$ cat config.mk
export PLATFORM = ihp-sg13g2
export DESIGN_NAME = atm_account_ledger
export DESIGN_NICKNAME = d
export VERILOG_FILES = /design/src/rtl/atm_pkg.sv /design/src/rtl/atm_txn_check.sv /design/src/rtl/atm_account_ledger.sv
export SDC_FILE = /design/constraint.sdc
export NUM_CORES = 1
export LEC_CHECK = 0
export BUFFER_PORTS_ARGS = -buffer_cell sg13g2_buf_2
export CAP_MARGIN = 25
export CORE_MARGIN = 20
export CORE_UTILIZATION = 45
export DETAILED_ROUTE_END_ITERATION = 12
export PLACE_DENSITY = 0.76
export SYNTH_ARGS = -nofsm -noshare
export SYNTH_HDL_FRONTEND = slang
export SYNTH_SLANG_ARGS = --single-unit
$ cat constraint.sdc
create_clock -name clk -period 2 [get_ports clk]
set_input_delay 0.1 -clock clk [delete_from_list [all_inputs] [get_ports clk]]
set_output_delay 0.1 -clock clk [all_outputs]
set_load 0.05 [all_outputs]
$ cat src/rtl/atm_pkg.sv
// Shared types for the ATM account ledger: transaction opcodes, response
// status codes and the transaction sequencer states.
// Imported by atm_txn_check and atm_account_ledger.
package atm_pkg;

  typedef enum logic [1:0] {
    OP_DEPOSIT  = 2'd0,
    OP_WITHDRAW = 2'd1,
    OP_QUERY    = 2'd2,
    OP_TRANSFER = 2'd3
  } op_e;

  typedef enum logic [2:0] {
    ST_OK           = 3'd0,
    ST_OVERFLOW     = 3'd1,
    ST_INSUFFICIENT = 3'd2,
    ST_BAD_ACCT     = 3'd3,
    ST_LIMIT        = 3'd4
  } status_e;

  typedef enum logic [1:0] {
    S_IDLE = 2'd0,
    S_EXEC = 2'd1,
    S_RESP = 2'd2
  } state_e;

endpackage

$ cat src/rtl/atm_txn_check.sv
// Purpose: validates one ledger transaction and computes post-op balances.
// Latency: purely combinational, no state.
// Backpressure: none; the caller decides when to commit the results.
// Ports: op/amount, src_bal/dst_bal, wd_cnt (source withdrawal count),
//   src_ok/dst_ok (ids in range), same_acct (dst == src) in;
//   status, new_src, new_dst, cnt_inc (source counter must advance) out.
module atm_txn_check
  import atm_pkg::*;
#(
  parameter int WIDTH  = 8,
  parameter int MAX_WD = 3,
  parameter int CW     = 2
) (
  input  op_e              op,
  input  logic [WIDTH-1:0] src_bal,
  input  logic [WIDTH-1:0] dst_bal,
  input  logic [WIDTH-1:0] amount,
  input  logic [CW-1:0]    wd_cnt,
  input  logic             src_ok,
  input  logic             dst_ok,
  input  logic             same_acct,
  output status_e          status,
  output logic [WIDTH-1:0] new_src,
  output logic [WIDTH-1:0] new_dst,
  output logic             cnt_inc
);

  logic             is_debit;
  logic [WIDTH:0]   sum_src;
  logic [WIDTH:0]   sum_dst;

  assign is_debit = (op == OP_WITHDRAW) || (op == OP_TRANSFER);
  // One extra bit so the carry out flags an overflow instead of wrapping.
  assign sum_src  = {1'b0, src_bal} + {1'b0, amount};
  assign sum_dst  = {1'b0, dst_bal} + {1'b0, amount};

  always_comb begin
    status  = ST_OK;
    new_src = src_bal;
    new_dst = dst_bal;
    cnt_inc = 1'b0;
    if (!src_ok || ((op == OP_TRANSFER) && !dst_ok)) begin
      status = ST_BAD_ACCT;
    end else if (is_debit && (wd_cnt == CW'(MAX_WD))) begin
      status = ST_LIMIT;
    end else if (is_debit && (amount > src_bal)) begin
      status = ST_INSUFFICIENT;
    end else if ((op == OP_DEPOSIT) && sum_src[WIDTH]) begin
      status = ST_OVERFLOW;
    end else if ((op == OP_TRANSFER) && !same_acct && sum_dst[WIDTH]) begin
      status = ST_OVERFLOW;
    end else begin
      case (op)
        OP_DEPOSIT:  new_src = sum_src[WIDTH-1:0];
        OP_WITHDRAW: begin
          new_src = src_bal - amount;
          cnt_inc = 1'b1;
        end
        OP_TRANSFER: begin
          // A self-transfer moves no money but still consumes a withdrawal.
          if (!same_acct) begin
            new_src = src_bal - amount;
            new_dst = sum_dst[WIDTH-1:0];
          end
          cnt_inc = 1'b1;
        end
        default: ;
      endcase
    end
  end

endmodule

$ cat src/rtl/atm_account_ledger.sv
// Purpose: multi-account balance ledger executing deposit/withdraw/query/transfer.
// Latency: request accepted at edge N, response valid after edge N+1; one txn per 3 cycles peak.
// Backpressure: txn_ready only in IDLE; response held stable until resp_ready handshake.
// Ports: clk, rst (async, active-high); txn_valid/txn_ready/txn_op/txn_acct/
//   txn_dst/txn_amount request channel; day_clear pulse; resp_valid/resp_ready/
//   resp_status/resp_balance response channel; led_ovf/led_insuf sticky LEDs.
module atm_account_ledger
  import atm_pkg::*;
#(
  parameter  int WIDTH    = 8,
  parameter  int NUM_ACCT = 4,
  parameter  int MAX_WD   = 3,
  localparam int AW       = $clog2(NUM_ACCT)
) (
  input  logic             clk,
  input  logic             rst,
  input  logic             txn_valid,
  output logic             txn_ready,
  input  logic [1:0]       txn_op,
  input  logic [AW-1:0]    txn_acct,
  input  logic [AW-1:0]    txn_dst,
  input  logic [WIDTH-1:0] txn_amount,
  input  logic             day_clear,
  output logic             resp_valid,
  input  logic             resp_ready,
  output logic [2:0]       resp_status,
  output logic [WIDTH-1:0] resp_balance,
  output logic             led_ovf,
  output logic             led_insuf
);

  localparam int CW = $clog2(MAX_WD + 1);

  state_e           state_q, state_d;
  op_e              op_q;
  logic [AW-1:0]    acct_q, dst_q;
  logic [WIDTH-1:0] amt_q;
  logic [WIDTH-1:0] bal_q [NUM_ACCT];
  logic [CW-1:0]    cnt_q [NUM_ACCT];

  logic             src_ok, dst_ok, same_acct;
  logic [AW-1:0]    src_idx, dst_idx;
  status_e          status;
  logic [WIDTH-1:0] new_src, new_dst;
  logic             cnt_inc;

  // Ids are range-checked so a non-power-of-two NUM_ACCT never reads past the array.
  assign src_ok    = int'(acct_q) < NUM_ACCT;
  assign dst_ok    = int'(dst_q) < NUM_ACCT;
  assign src_idx   = src_ok ? acct_q : '0;
  assign dst_idx   = dst_ok ? dst_q : '0;
  assign same_acct = (acct_q == dst_q);

  atm_txn_check #(
    .WIDTH  (WIDTH),
    .MAX_WD (MAX_WD),
    .CW     (CW)
  ) u_check (
    .op        (op_q),
    .src_bal   (bal_q[src_idx]),
    .dst_bal   (bal_q[dst_idx]),
    .amount    (amt_q),
    .wd_cnt    (cnt_q[src_idx]),
    .src_ok    (src_ok),
    .dst_ok    (dst_ok),
    .same_acct (same_acct),
    .status    (status),
    .new_src   (new_src),
    .new_dst   (new_dst),
    .cnt_inc   (cnt_inc)
  );

  always_ff @(posedge clk or posedge rst) begin
    if (rst) state_q <= S_IDLE;
    else     state_q <= state_d;
  end

  always_comb begin
    state_d    = state_q;
    txn_ready  = 1'b0;
    resp_valid = 1'b0;
    case (state_q)
      S_IDLE: begin
        txn_ready = 1'b1;
        if (txn_valid) state_d = S_EXEC;
      end
      S_EXEC: state_d = S_RESP;
      S_RESP: begin
        resp_valid = 1'b1;
        if (resp_ready) state_d = S_IDLE;
      end
      default: state_d = S_IDLE;
    endcase
  end

  // Request fields are captured on the accept edge so the check sees stable inputs.
  always_ff @(posedge clk or posedge rst) begin
    if (rst) begin
      op_q   <= OP_DEPOSIT;
      acct_q <= '0;
      dst_q  <= '0;
      amt_q  <= '0;
    end else if ((state_q == S_IDLE) && txn_valid) begin
      op_q   <= op_e'(txn_op);
      acct_q <= txn_acct;
      dst_q  <= txn_dst;
      amt_q  <= txn_amount;
    end
  end

  always_ff @(posedge clk or posedge rst) begin
    if (rst) begin
      for (int i = 0; i < NUM_ACCT; i++) begin
        bal_q[i] <= '0;
        cnt_q[i] <= '0;
      end
      resp_status  <= '0;
      resp_balance <= '0;
      led_ovf      <= 1'b0;
      led_insuf    <= 1'b0;
    end else begin
      if (state_q == S_EXEC) begin
        if (status == ST_OK) begin
          bal_q[src_idx] <= new_src;
          if ((op_q == OP_TRANSFER) && !same_acct) bal_q[dst_idx] <= new_dst;
          if (cnt_inc) cnt_q[src_idx] <= cnt_q[src_idx] + CW'(1);
        end
        resp_status  <= status;
        resp_balance <= (status == ST_BAD_ACCT) ? '0 : new_src;
        // Queries never touch the LEDs; LIMIT and BAD_ACCT fall through unchanged.
        if (op_q != OP_QUERY) begin
          case (status)
            ST_OK: begin
              led_ovf   <= 1'b0;
              led_insuf <= 1'b0;
            end
            ST_OVERFLOW: begin
              led_ovf   <= 1'b1;
              led_insuf <= 1'b0;
            end
            ST_INSUFFICIENT: begin
              led_ovf   <= 1'b0;
              led_insuf <= 1'b1;
            end
            default: ;
          endcase
        end
      end
      // Placed last so a coincident commit increment loses to the daily clear.
      if (day_clear) begin
        for (int i = 0; i < NUM_ACCT; i++) cnt_q[i] <= '0;
      end
    end
  end

endmodule

==> results of run 1 <==
worst paths after layout:
| path | cells after the start | endpoint | from |
|---|---|---|---|
| setup / recovery | 13 | bal_q[21] | dst_q[0] |
| max in group asynchronous | 4 | bal_q[1] | rst |
| hold / removal | 2 | acct_q[0] | txn_acct[0] |
| hold reg to reg | 2 | resp_status[2] | resp_status[2] |
| setup reg to reg | 13 | bal_q[21] | dst_q[0] |
| min in group asynchronous | 2 | state_q[1] | rst |
flip-flops by register name (all words and copies together) (netlist names):
signal        flops
acct_q            2
amt_q             8
bal_q            32
cnt_q             8
dst_q             2
led_insuf         1
led_ovf           1
op_q              2
resp_balance      8
resp_status       3
state_q           2
cell type report:
cell class / instances / area [um2] / area share, %
sequential: 69 / 3390 / 26.0
multi-input combinational: 489 / 5690 / 43.6
clock buffer: 17 / 749 / 5.75
clock inverter: 11 / 59.9 / 0.459
timing repair buffer: 316 / 2980 / 22.8
inverter: 32 / 176 / 1.35
critical path: cells and delay by family (launching register included):
kind | cells | cell delay (ns)
compound gates | 5 | 0.91
buf+inv | 3 | 0.35
mux | 1 | 0.26
flops | 1 | 0.24
simple gates | 4 | 0.46
routing by layer:
| metal | wire length (um) | up-vias | global-route usage [%] |
|---|---|---|---|
| Metal1 | - | 2966 | - |
| Metal2 | 12800 | 2926 | 27.6 |
| Metal3 | 11000 | 528 | 15.5 |
| Metal4 | 3380 | 2 | 1.11 |
| Metal5 | 1 | - | 0 |
Yosys cell counts (all sizes together) (19+ instances only):
cell / n
nand2: 61
inv: 32
nor3: 28
nor2: 51
nand2b: 19
o21ai: 65
a221oi: 21
dfrbpq: 69
a22oi: 32
buf: 51
a21oi: 25
nand3: 22
a21o: 20
mux2: 27
timing repair:
action	in CTS	in global routing
hold buffers	15	0
resized for setup	57	9
pin swaps	77	34
endpoints found under the setup margin	50	50
cloned	0	0
setup buffers	64	11
endpoints found under the hold margin	18	0
kinds of logic after synthesis:
| logic type | after synthesis | synth area share (%) |
|---|---|---|
| XOR/XNOR | 20 | 3.01 |
| multiplexers | 44 | 11.8 |
| buffers and inverters | 83 | 7.61 |
| AND/OR/NAND/NOR | 262 | 24.5 |
| flip-flops | 69 | 35.1 |
| AO/OA/AOI/OAI | 163 | 18.0 |
stage by stage:
| stage | cell area [um2] | utilization, % |
|---|---|---|
| final | 13000 | 62.2 |
| after global routing | 13000 | 62.2 |
| after CTS | 13000 | 61.8 |
| after detailed placement | 11100 | 52.9 |
| after global placement | 11100 | 52.9 |
| after floorplan | 9640 | - |
==> impl.org, run 1 <==
** Run status
- The flow ran to the end, but the final reports show violations.
- Violations in the final reports :: fanout limit, setup timing

** Synthesis
- Synth unique cells :: 39
- Counting every net in the synthesized netlist gives 660.
- Cell area after synthesis :: between 9000 and 10,000 um2
- Average cell area after synthesis :: roughly 15 um2
- Synthesis produced a netlist whose cell count is between 600 and 700.
- Leading post-synthesis cells by cell area :: dfrbpq_1 35%, mux4_1 6.7%, o21ai_1 6.1%
- Of the synthesized area, sequential elements account for a little over a third.
- Share of the synthesized area in the top cell type :: between 30% and 40%
- Primary flip-flop cell chosen by synthesis mapping :: dfrbpq_1
- Most area-hungry cell type in the Yosys netlist :: dfrbpq_1
- For this run, the number of Yosys warnings is 1.
- Number of storage elements in the synthesis netlist :: 69

** STA
- Setup violations remaining at the end of the flow were counted as 50.
- PnR worst setup slack :: -0.366 ns
- At the pin with the least slew margin, the transition time is approximately 0.35 ns.
- Maximum clock skew at final layout :: around 0.013 ns
- In the finished design, the share of the clock period the worst path needs comes to 118%.
- Setup repair after global routing could not meet its margin everywhere.
- For this run, the top clock speed supported by timing is 423 MHz.
- Hold is met by 0.00936 ns.
- Min Clock Period, post-route :: approximately 2.4 ns
- Final hold vios :: 0
- Max-fanout violation count :: 1
- Aggregate negative setup slack :: -13.73 ns
- The max-slew violation total from the final report is 0.
- Measured against its own limit, the worst slew margin works out to between 80% and 90%.

** Worst setup path
- STA classifies the critical path endpoint as a flip-flop.
- Data arrival, critical path :: 2.52 ns
- Slowest cell on the critical path :: mux4_1
- Category of the most critical setup path :: flip-flop to flip-flop
- For flop-to-flop paths, the worst setup slack is -0.37 ns.
- The worst setup path is launched from a flip-flop.
- The largest single stage delay on the critical path is between 0.2 and 0.3 ns.
- Worst path required time :: 2.15 ns
- Highest fanout seen on the critical path :: 8
- List of cells traversed by the critical path :: mux4_1 > a21o_1 > a221oi_1 > o21ai_1 > a221oi_1 > nand2b_2 > nand4_1 > buf_4 > buf_16 > a21o_2 > buf_2 > nand2_2 > nand4_1

** Global route
- The initial antenna violation count is 0.
- Via count of the first global-routing pass :: a little over 6k
- Global routing finished with a remaining overflow of 0.
- Global routing usage summed across all routing layers :: 10.7%
- Entering global routing, the biggest net connects 17 pins.
- First-pass GRT wire length :: approximately 42,000 um

** Die
- During I/O placement, the number of pins put on the boundary was 34.
- Starting density of the core :: a little under half
- Floorplan row count :: 38
- Chip Width :: ~190 um
- Die height :: between 150 and 200 um
- The floorplan step defined a core boundary enclosing 21,000 um2.
- Area of the die :: approximately 35,000 um2
- During tapcell insertion the tool placed 0 well taps.

** Detailed routing
- DRT Wirelength :: around 27,000 um
- After detailed routing, the average wire length per cell comes to 29.1 um.
- Dividing the detail-routed via count by the number of cells gives slightly below 7.
- Detail Route Antenna Nets :: 0
- For this run, design rule violations remaining after detail routing come to 0.
- The detailed router finished its first iteration with slightly below 600 violations.
- Number of optimization iterations in the first detailed-route pass :: 4
- The routed layout has ~6.4k vias.

** Cells and area
- Relative area change from synthesis to final layout :: 35.3%
- The count of cells in the finished layout, fillers not included, comes to ~930.
- The layout has between 1k and 1.5k filler cells.
- The post-route netlist has 18.2% of its cells at a drive strength greater than 1.
- After the last flow step, the layout net total stands at 944.
- In the layout the commonest cells are 202 x buf_1, 70 x buf_2, 65 x o21ai_1, 65 x dfrbpq_1, 56 x nand2_1.
- Most common cell after layout, fill and taps aside :: buf_1
- Antenna Diode Count :: 0

** Job
- The tool flagged a number of max-cap violations equal to 0.

** CTS
- Clock transition at the registers of the reported paths :: 0.03 ns
- The tree is rooted in a buf_8.
- Clock tree from TritonCTS :: done
- Total clock sinks :: 69
- Clock latency on the worst-skew pair, taken at its later pin, is 0.30 ns.
- Number of buffers on the longest clock path :: 2
- Number of levels in the clock H-tree :: 4
- Cts bufs inserted :: 17

** Place
- DP Worst Slack :: -0.341 ns
- Detailed placement finished with a half-perimeter wire length of slightly below 20,000 um.
- Placed cell count :: between 800 and 900
- Final Wtd Congestion :: about 0.53
- Count of input and output buffers :: 33

** Worst hold path
- Class of the tightest hold or removal check :: input pin to flip-flop
Power of run 1 is not shown: default switching activity piles up to over one toggle a cycle in this logic, so the estimate is an artifact.
==> inputs of run 2 (changes only) <==
- PLACE_DENSITY: 0.76 -> 0.74
- clock period: 2 -> 2.8 ns (I/O delays scaled with it)
==> impl.org, run 2 (synthesis results as in run 1) <==
** CTS
- The count of H-tree levels built during CTS was 4 (unchanged).
- Insertion delay of the later-clocked pin in the worst-skew pair :: 0.30 ns (about the same)
- The clock sink count came to 69 (unchanged).
- Root Buffer :: buf_8
- TritonCTS built the clock tree.
- Clock transition at the registers of the reported paths :: 0.03 ns (about the same)
- The number of buffers created by CTS was 17 (unchanged).
- Number of buffers on the longest clock path :: 2 (unchanged)

** STA
- Transition time of the tightest slew-check pin :: 0.392 ns (+0.0370 ns)
- Fmax :: 378 MHz (-11%)
- Min Clock Period, post-route :: 2.64 ns (+0.279 ns)
- The hold violation total from the final report was 0 (unchanged).
- The count of endpoints failing setup in the final report is 0 (-100%).
- The max-slew violation total from the final report was 0 (unchanged).
- Maximum clock skew at final layout :: 0.0155 ns (+0.00232 ns)
- Post-route clock period utilization :: 94.5% (-24 points)
- Aggregate negative setup slack :: 0 ns (+13.73 ns)
- The worst max-slew margin expressed relative to the limit came to 84.4% (-1.5 points).
- Unrepaired setup endpoints after global routing :: false
- Max-fanout violation count :: 1 (unchanged)

** Detailed routing
- Post-route Metal2 wirelength :: 10,400 um (-19%)
- The iteration count of the initial detailed-routing pass is 5 (+1).
- The mean number of vias per cell was 7.53 (+9.6%).
- The overall routed net length was 22,100 um (-19%).
- The number of violations reported at the end of detailed-routing iteration 0 came to 430 (-26%).
- Remaining DRCs :: 0 (unchanged)
- The total Metal4 wirelength after detailed routing came to 1780 um (-47%).
- Via total after detailed routing :: 5,357 (-17%)
- Wire length on Metal3 :: 9880 um (-10%)
- The post-detailed-route wirelength per cell is 31.1 um (+6.9%).
- The remaining antenna violation count is 0 (unchanged).

** Global route
- First-pass GRT wire length :: 34,400 um (-18%)
- Antenna violations before repair :: 0 (unchanged)
- Total overflow reported by the global router :: 0 (unchanged)
- Via count of the first global-routing pass :: 5,164 (-16%)
- Global routing usage summed across all routing layers :: 8.67% (-2.0 points)
- The largest net degree at the start of global routing was 17 (unchanged).

** Cells and area
- The area growth from synthesis to layout is 10.8%.
- The number of standard cells in the final layout excluding fillers is 711 (-24%).
- Share of cells above drive strength 1 :: 9.99% (-8.2 points)
- Leaving out fill and tap cells, the most frequent cell in the layout is dfrbpq_1.
- Largest register by flop count :: bal_q
- Leading cell types in the layout, fill and taps excluded :: 68 x dfrbpq_1, 65 x o21ai_1, 61 x nand2_1, 54 x buf_1, 46 x nor2_1
- The final design area excluding fillers is 10,700 um2 (-18%).
- The number of filler instances in the final layout came to 1,196 (+16%).
- NumNets Final :: 721 (-24%)
- Max reg flops :: 32 (unchanged)
- Antenna Diode Count :: 0 (unchanged)

** Place
- The count of input and output buffers was 33 (unchanged).
- The HPWL after detailed placement is 17,100 um (-13%).
- Placed cell count :: 677 (-18%)
- Placed standard-cell area :: 9810 um2 (-12%)
- Final Wtd Congestion :: 0.596 (+13%)

** Worst setup path
- Data arrival, critical path :: 2.79 ns (+0.27 ns)
- The highest net fanout along the worst path came to 8 (unchanged).
- Worst path required time :: 2.94 ns (+0.79 ns)
- The number of cell instances on the worst register-to-register path was 13 (unchanged).
- Kind of end point of the critical path :: flip-flop
- Worst r2r src :: acct_q[0]
- The critical path is of the flip-flop to flip-flop type.
- Crit Reg-Reg Endpoint :: bal_q[22]
- Flop2flop setup slack :: 0.16 ns (+0.52 ns)
- The worst setup path is launched from a flip-flop.

** Worst hold path
- The min-delay analysis places its worst path in the category input pin to flip-flop.
- For hold timing, the worst endpoint is acct_q[0].
- Number of cells on the worst hold path :: 2 (unchanged)
- Startpoint of the lowest-slack hold path :: txn_acct[0]

** Die
- The number of well taps came to 0 (unchanged).
- The count of pins on the block boundary was 34 (unchanged).
- The chip height was 186 um (unchanged).
- Chip Width :: 186 um (unchanged)
- Area of the die :: 34,700 um2 (unchanged)
- The initial cell density of the core is 46.0% (unchanged).
- Floorplan row count :: 38 (unchanged)
- Std-Cell Core Area :: 21,000 um2 (unchanged)

** Job
- Number of max-capacitance violations reported :: 0 (unchanged)

** Run status
- The checks that failed: fanout limit.
- Run status :: complete, but fails checks
run 2: changes by cell type in the layout (fill, tap and decap cells not counted), sizes merged:
cell	change
buf	-209
dlygate4sd3	-14
run 2: timing repair:
item | CTS | global route
endpoints found under the setup margin | 0 | 13
setup buffers | 0 | 5
hold buffers | 1 | 0
endpoints found under the hold margin | 1 | 0
resized for setup | 0 | 1
run 2: worst max-delay path, cell delays in order (launching register included):
cell and delay (ns):
dfrbpq_1 0.24, buf_8 0.13, mux4_1 0.31, nor2_1 0.12, nor3_1 0.10, a221oi_1 0.29
nand3b_1 0.15, a21o_1 0.22, nand4_1 0.19, buf_1 0.19, buf_1 0.14, nor2_2 0.22
a22oi_1 0.11, o21ai_1 0.07
run 2: worst max-delay path by stage:
stage	depth (start not counted)	end	start	slack, ns
after CTS	12	bal_q[22]	dst_q[0]	0.16
final	13	bal_q[22]	acct_q[0]	0.16
after detailed placement	12	bal_q[22]	dst_q[0]	0.19
after global placement	12	bal_q[21]	dst_q[0]	0.26
after global routing	15	bal_q[21]	acct_q[1]	0.02
after floorplan	13	bal_q[20]	dst_q[0]	0.75
run 2: final cells by class:
type	count	area (um2)	area share [%]
timing repair buffer	93	782	7.33
sequential	69	3380	31.7
inverter	32	176	1.65
clock buffer	17	749	7.02
clock inverter	11	59.9	0.561
multi-input combinational	489	5520	51.8
run 2: stage by stage:
stage,util [%],hold slack (ns),setup slack (ns)
after floorplan,-,0.268,0.754
after global placement,46.8,0.265,0.259
after detailed placement,46.8,0.266,0.187
after CTS,50.7,0.0230,0.156
after global routing,50.9,0.0106,0.0244
final,50.9,0.0353,0.155
run 2: per-layer routing:
metal   global-route usage (%)  up-vias  part of all wire [%]
Metal4                   0.826        8                   8.1
Metal1                       -     2515                     -
Metal5                       0        -                  0.30
Metal2                    20.8     2513                    47
Metal3                    13.9      321                    45
Power of run 2 is left out for the same reason.
==> inputs of run 3 (changes only) <==
- SYNTH_HIERARCHICAL: not set -> 1
==> impl.org, run 3 <==
** Run status
- The run finished, with violations left.
- The final reports fail on fanout limit.

** Detailed routing
- Violation count after the first detailed-routing iteration :: 421 (-2.1%)
- DR vias/cell :: 6.98 (-7.3%)
- The Metal3 wirelength from detailed routing was 8210 um (-17%).
- The post-detailed-route wirelength per cell was 27.6 um (-11%).
- Wire length on Metal4 :: 1330 um (-25%)
- The iteration count of the initial detailed-routing pass came to 5 (unchanged).
- The remaining antenna violation count is 0 (unchanged).
- Remaining DRCs :: 0 (unchanged)
- Via total after detailed routing :: 5,082 (-5.1%)
- The post-route Metal2 wirelength was 10,400 um (+0.65%).
- DRT Wirelength :: 20,100 um (-9.3%)

** Synthesis
- Synth unique cells :: 36 (-7.7%)
- Xor and xnor fraction of the mapped netlist area :: 5.58% (+2.6 points)
- Share of the synthesized area in the top cell type :: 36.1% (+1.0 points)
- Synthesized-area fraction occupied by and/or/nand/nor cells :: 20.7% (-3.8 points)
- Ranked by instance count, the synthesized netlist is headed by 74 x o21ai_1, 69 x dfrbpq_1, 63 x inv_1.
- Leading post-synthesis cells by cell area :: dfrbpq_1 36%, mux4_1 7.3%, o21ai_1 7.2%
- The sequential-to-total area share from yosys stat was 36.1% (+1.0 points).
- The synthesized area per cell was 15.1 um2 (+0.29%).
- The post-synthesis compound-gate area fraction was 17.5% (-0.53 points).
- Most frequently used cell type in the post-synthesis netlist :: o21ai_1
- Total of warnings raised by yosys :: 4 (+3)
- By area, the combinational part of the netlist is dominated by simple AND/OR/NAND/NOR gates.
- Post-Syn Instances :: 621 (-3.1%)
- Cell area after synthesis :: 9360 um2 (-2.8%)
- Among all flip-flop cells after synthesis, the most frequent one is dfrbpq_1.
- Number of storage elements in the synthesis netlist :: 69 (unchanged)
- Of all cell types, the one taking the most synthesized area is dfrbpq_1.
- The multiplexer share of the synthesized area is 11.0% (-0.82 points).

** Global route
- The global route total overflow is 0 (unchanged).
- The largest net degree at the start of global routing is 17 (unchanged).
- The initial antenna violation count came to 0 (unchanged).
- The number of global-route vias before repair is 4,988 (-3.4%).
- First-pass GRT wire length :: 31,500 um (-8.4%)
- Global routing usage summed across all routing layers :: 8.01% (-0.66 points)

** Worst setup path
- The number of cell instances on the worst register-to-register path is 14 (+1).
- Flop2flop setup slack :: 0.1 ns (-0.06 ns)
- Kind of end point of the critical path :: flip-flop
- Data arrival, critical path :: 2.87 ns (+0.08 ns)
- In this run the critical register-to-register path is captured at cnt_q[2].
- Category of the most critical setup path :: flip-flop to flip-flop
- STA classifies the critical path startpoint as a flip-flop.
- The worst path required time was 2.97 ns (+0.03 ns).
- Highest fanout seen on the critical path :: 7 (-1)
- Worst r2r src :: acct_q[1]

** Die
- The total number of placement rows is 37 (-2.6%).
- Num tapcells :: 0 (unchanged)
- Number of ports placed on the die boundary :: 34 (unchanged)
- The core region area came to 20,100 um2 (-3.9%).
- Starting density of the core :: 46.5% (+0.51 points)
- The chip height came to 184 um (-1.1%).
- The area enclosed by the die boundary came to 33,900 um2 (-2.2%).
- Chip Width :: 184 um (-1.1%)

** CTS
- The root buffer cell chosen for the clock tree is buf_8.
- Number of buffers on the longest clock path :: 2 (unchanged)
- Cts bufs inserted :: 17 (unchanged)
- The clock latency at the later pin of the worst-skew pair came to 0.29 ns (about the same).
- Number of levels in the clock H-tree :: 4 (unchanged)
- Clock tree from TritonCTS :: done
- Clock transition at the registers of the reported paths :: 0.03 ns (about the same)
- The clock sink count is 69 (unchanged).

** Place
- The HPWL after detailed placement was 15,300 um (-10%).
- The final weighted congestion in routability-driven placement is 0.498 (-16%).
- Placed cell count :: 688 (+1.6%)
- The count of input and output buffers was 33 (unchanged).

** STA
- Unrepaired setup endpoints after global routing :: true
- Relative slew margins :: 83.3% (-1.1 points)
- Max-fanout violation count :: 1 (unchanged)
- Post-route clock period utilization :: 96.5% (+2.1 points)
- The total negative slack for setup checks came to 0 ns (unchanged).
- Final hold slack :: 0.0368 ns (+0.00149 ns)
- The max-slew violation total from the final report was 0 (unchanged).
- Min Clock Period, post-route :: 2.70 ns (+0.0583 ns)
- Final hold vios :: 0 (unchanged)
- The worst-margin pin slew came to 0.420 ns (+0.0278 ns).
- Fmax :: 370 MHz (-2.2%)
- Maximum clock skew at final layout :: 0.00452 ns (-0.0110 ns)
- Setup-violating endpoint count in the final report :: 0 (unchanged)

** Cells and area
- The number of flip-flops under the largest register name was 32 (unchanged).
- The number of standard cells in the final layout excluding fillers is 728 (+2.4%).
- Relative area change from synthesis to final layout :: 13.5%
- Antenna Diode Count :: 0 (unchanged)
- The post-layout net count is 738 (+2.4%).
- In the layout the commonest cells are 75 x buf_1, 74 x inv_1, 74 x o21ai_1, 67 x dfrbpq_1, 49 x a22oi_1.
- Counting flops per register, the top entry is bal_q.
- Most common cell after layout, fill and taps aside :: buf_1
- Share of cells above drive strength 1 :: 9.48% (-0.51 points)

** Power and ir drop
- Pwr Total :: 5480 uW
- Worst IR Drop VDD :: around 0.0048 V
- Leak pwr :: about 0.66 uW
- Power spread over the standard cell area amounts to roughly 520 nW/um2.

** Worst hold path
- The worst hold path belongs to the class input pin to flip-flop.
- Hold-critical path endpoint :: op_q[1]
- The worst hold path begins at txn_op[1].
- The number of instances on the worst hold path came to 2 (unchanged).

** Job
- The number of maximum-capacitance violations was 0 (unchanged).
run 3: metrics by stage:
stage                     setup slack [ns]  util [%]  instance area [um2]
after floorplan                      0.316         -                 9370
after global placement              0.0823      48.2                 9700
after detailed placement            0.0236      48.2                 9700
after CTS                           0.0107      52.3                10500
after global routing               -0.0757      52.8                10600
final                               0.0969      52.8                10600
run 3: kinds of logic (layout without fill, tap and decap cells):
| logic type | Yosys count | count (layout) |
|---|---|---|
| AO/OA/AOI/OAI | 162 | 162 |
| XOR/XNOR | 36 | 36 |
| buffers and inverters | 104 | 210 |
| flip-flops | 69 | 69 |
| multiplexers | 37 | 37 |
| other | 1 | 2 |
| AND/OR/NAND/NOR | 212 | 212 |
run 3: power breakdown:
part	total, uW	internal (uW)	switching (uW)
Clock	1230	865	362
Combinational	2410	1080	1330
Sequential	1840	1630	207
run 3: layer usage:
| layer | global-route usage [%] | part of all wire [%] | vias up |
|---|---|---|---|
| Metal4 | 0.214 | 6.6 | 11 |
| Metal5 | 0 | 0.37 | - |
| Metal3 | 11.8 | 41 | 250 |
| Metal1 | - | - | 2461 |
| Metal2 | 21.2 | 52 | 2360 |
run 3: area by class of cell:
| class | instances | area (um2) |
|---|---|---|
| Inverter | 63 | 343 |
| Clock inverter | 11 | 59.9 |
| Fill cell | 1110 | 9510 |
| Sequential cell | 69 | 3380 |
| Multi-Input combinational cell | 447 | 5120 |
| Tie cell | 2 | 14.5 |
| Clock buffer | 17 | 749 |
| Timing Repair Buffer | 119 | 956 |
run 3: worst max-delay path, stage by stage, from the launching register on:
cell and delay, ns:
dfrbpq_1 0.33, buf_2 0.21, mux4_1 0.31, xor2_1 0.14, nor2_2 0.12, nand3_1 0.12, nor4_1 0.19, or3_1 0.18
nand2_1 0.06, nor4_1 0.12, buf_1 0.17, nand3b_1 0.12, nor4_1 0.29, xnor2_1 0.16, nor2_1 0.06
run 3: what timing repair did:
item / CTS / global route
resized for setup: 0 / 3
setup buffers: 1 / 10
hold buffers: 1 / 0
pin swaps: 1 / 7
setup endpoints to repair: 1 / 44
hold endpoints to repair: 1 / 0
run 3: how the worst max path moves through the flow:
stage / from / to
floorplan: acct_q[0] / bal_q[11]
detailed placement: acct_q[0] / bal_q[16]
CTS: acct_q[0] / bal_q[15]
finish: acct_q[1] / cnt_q[2]
global route: acct_q[0] / bal_q[31]
global placement: acct_q[0] / bal_q[23]
No activity file was read; power rests on OpenSTA's default activity.
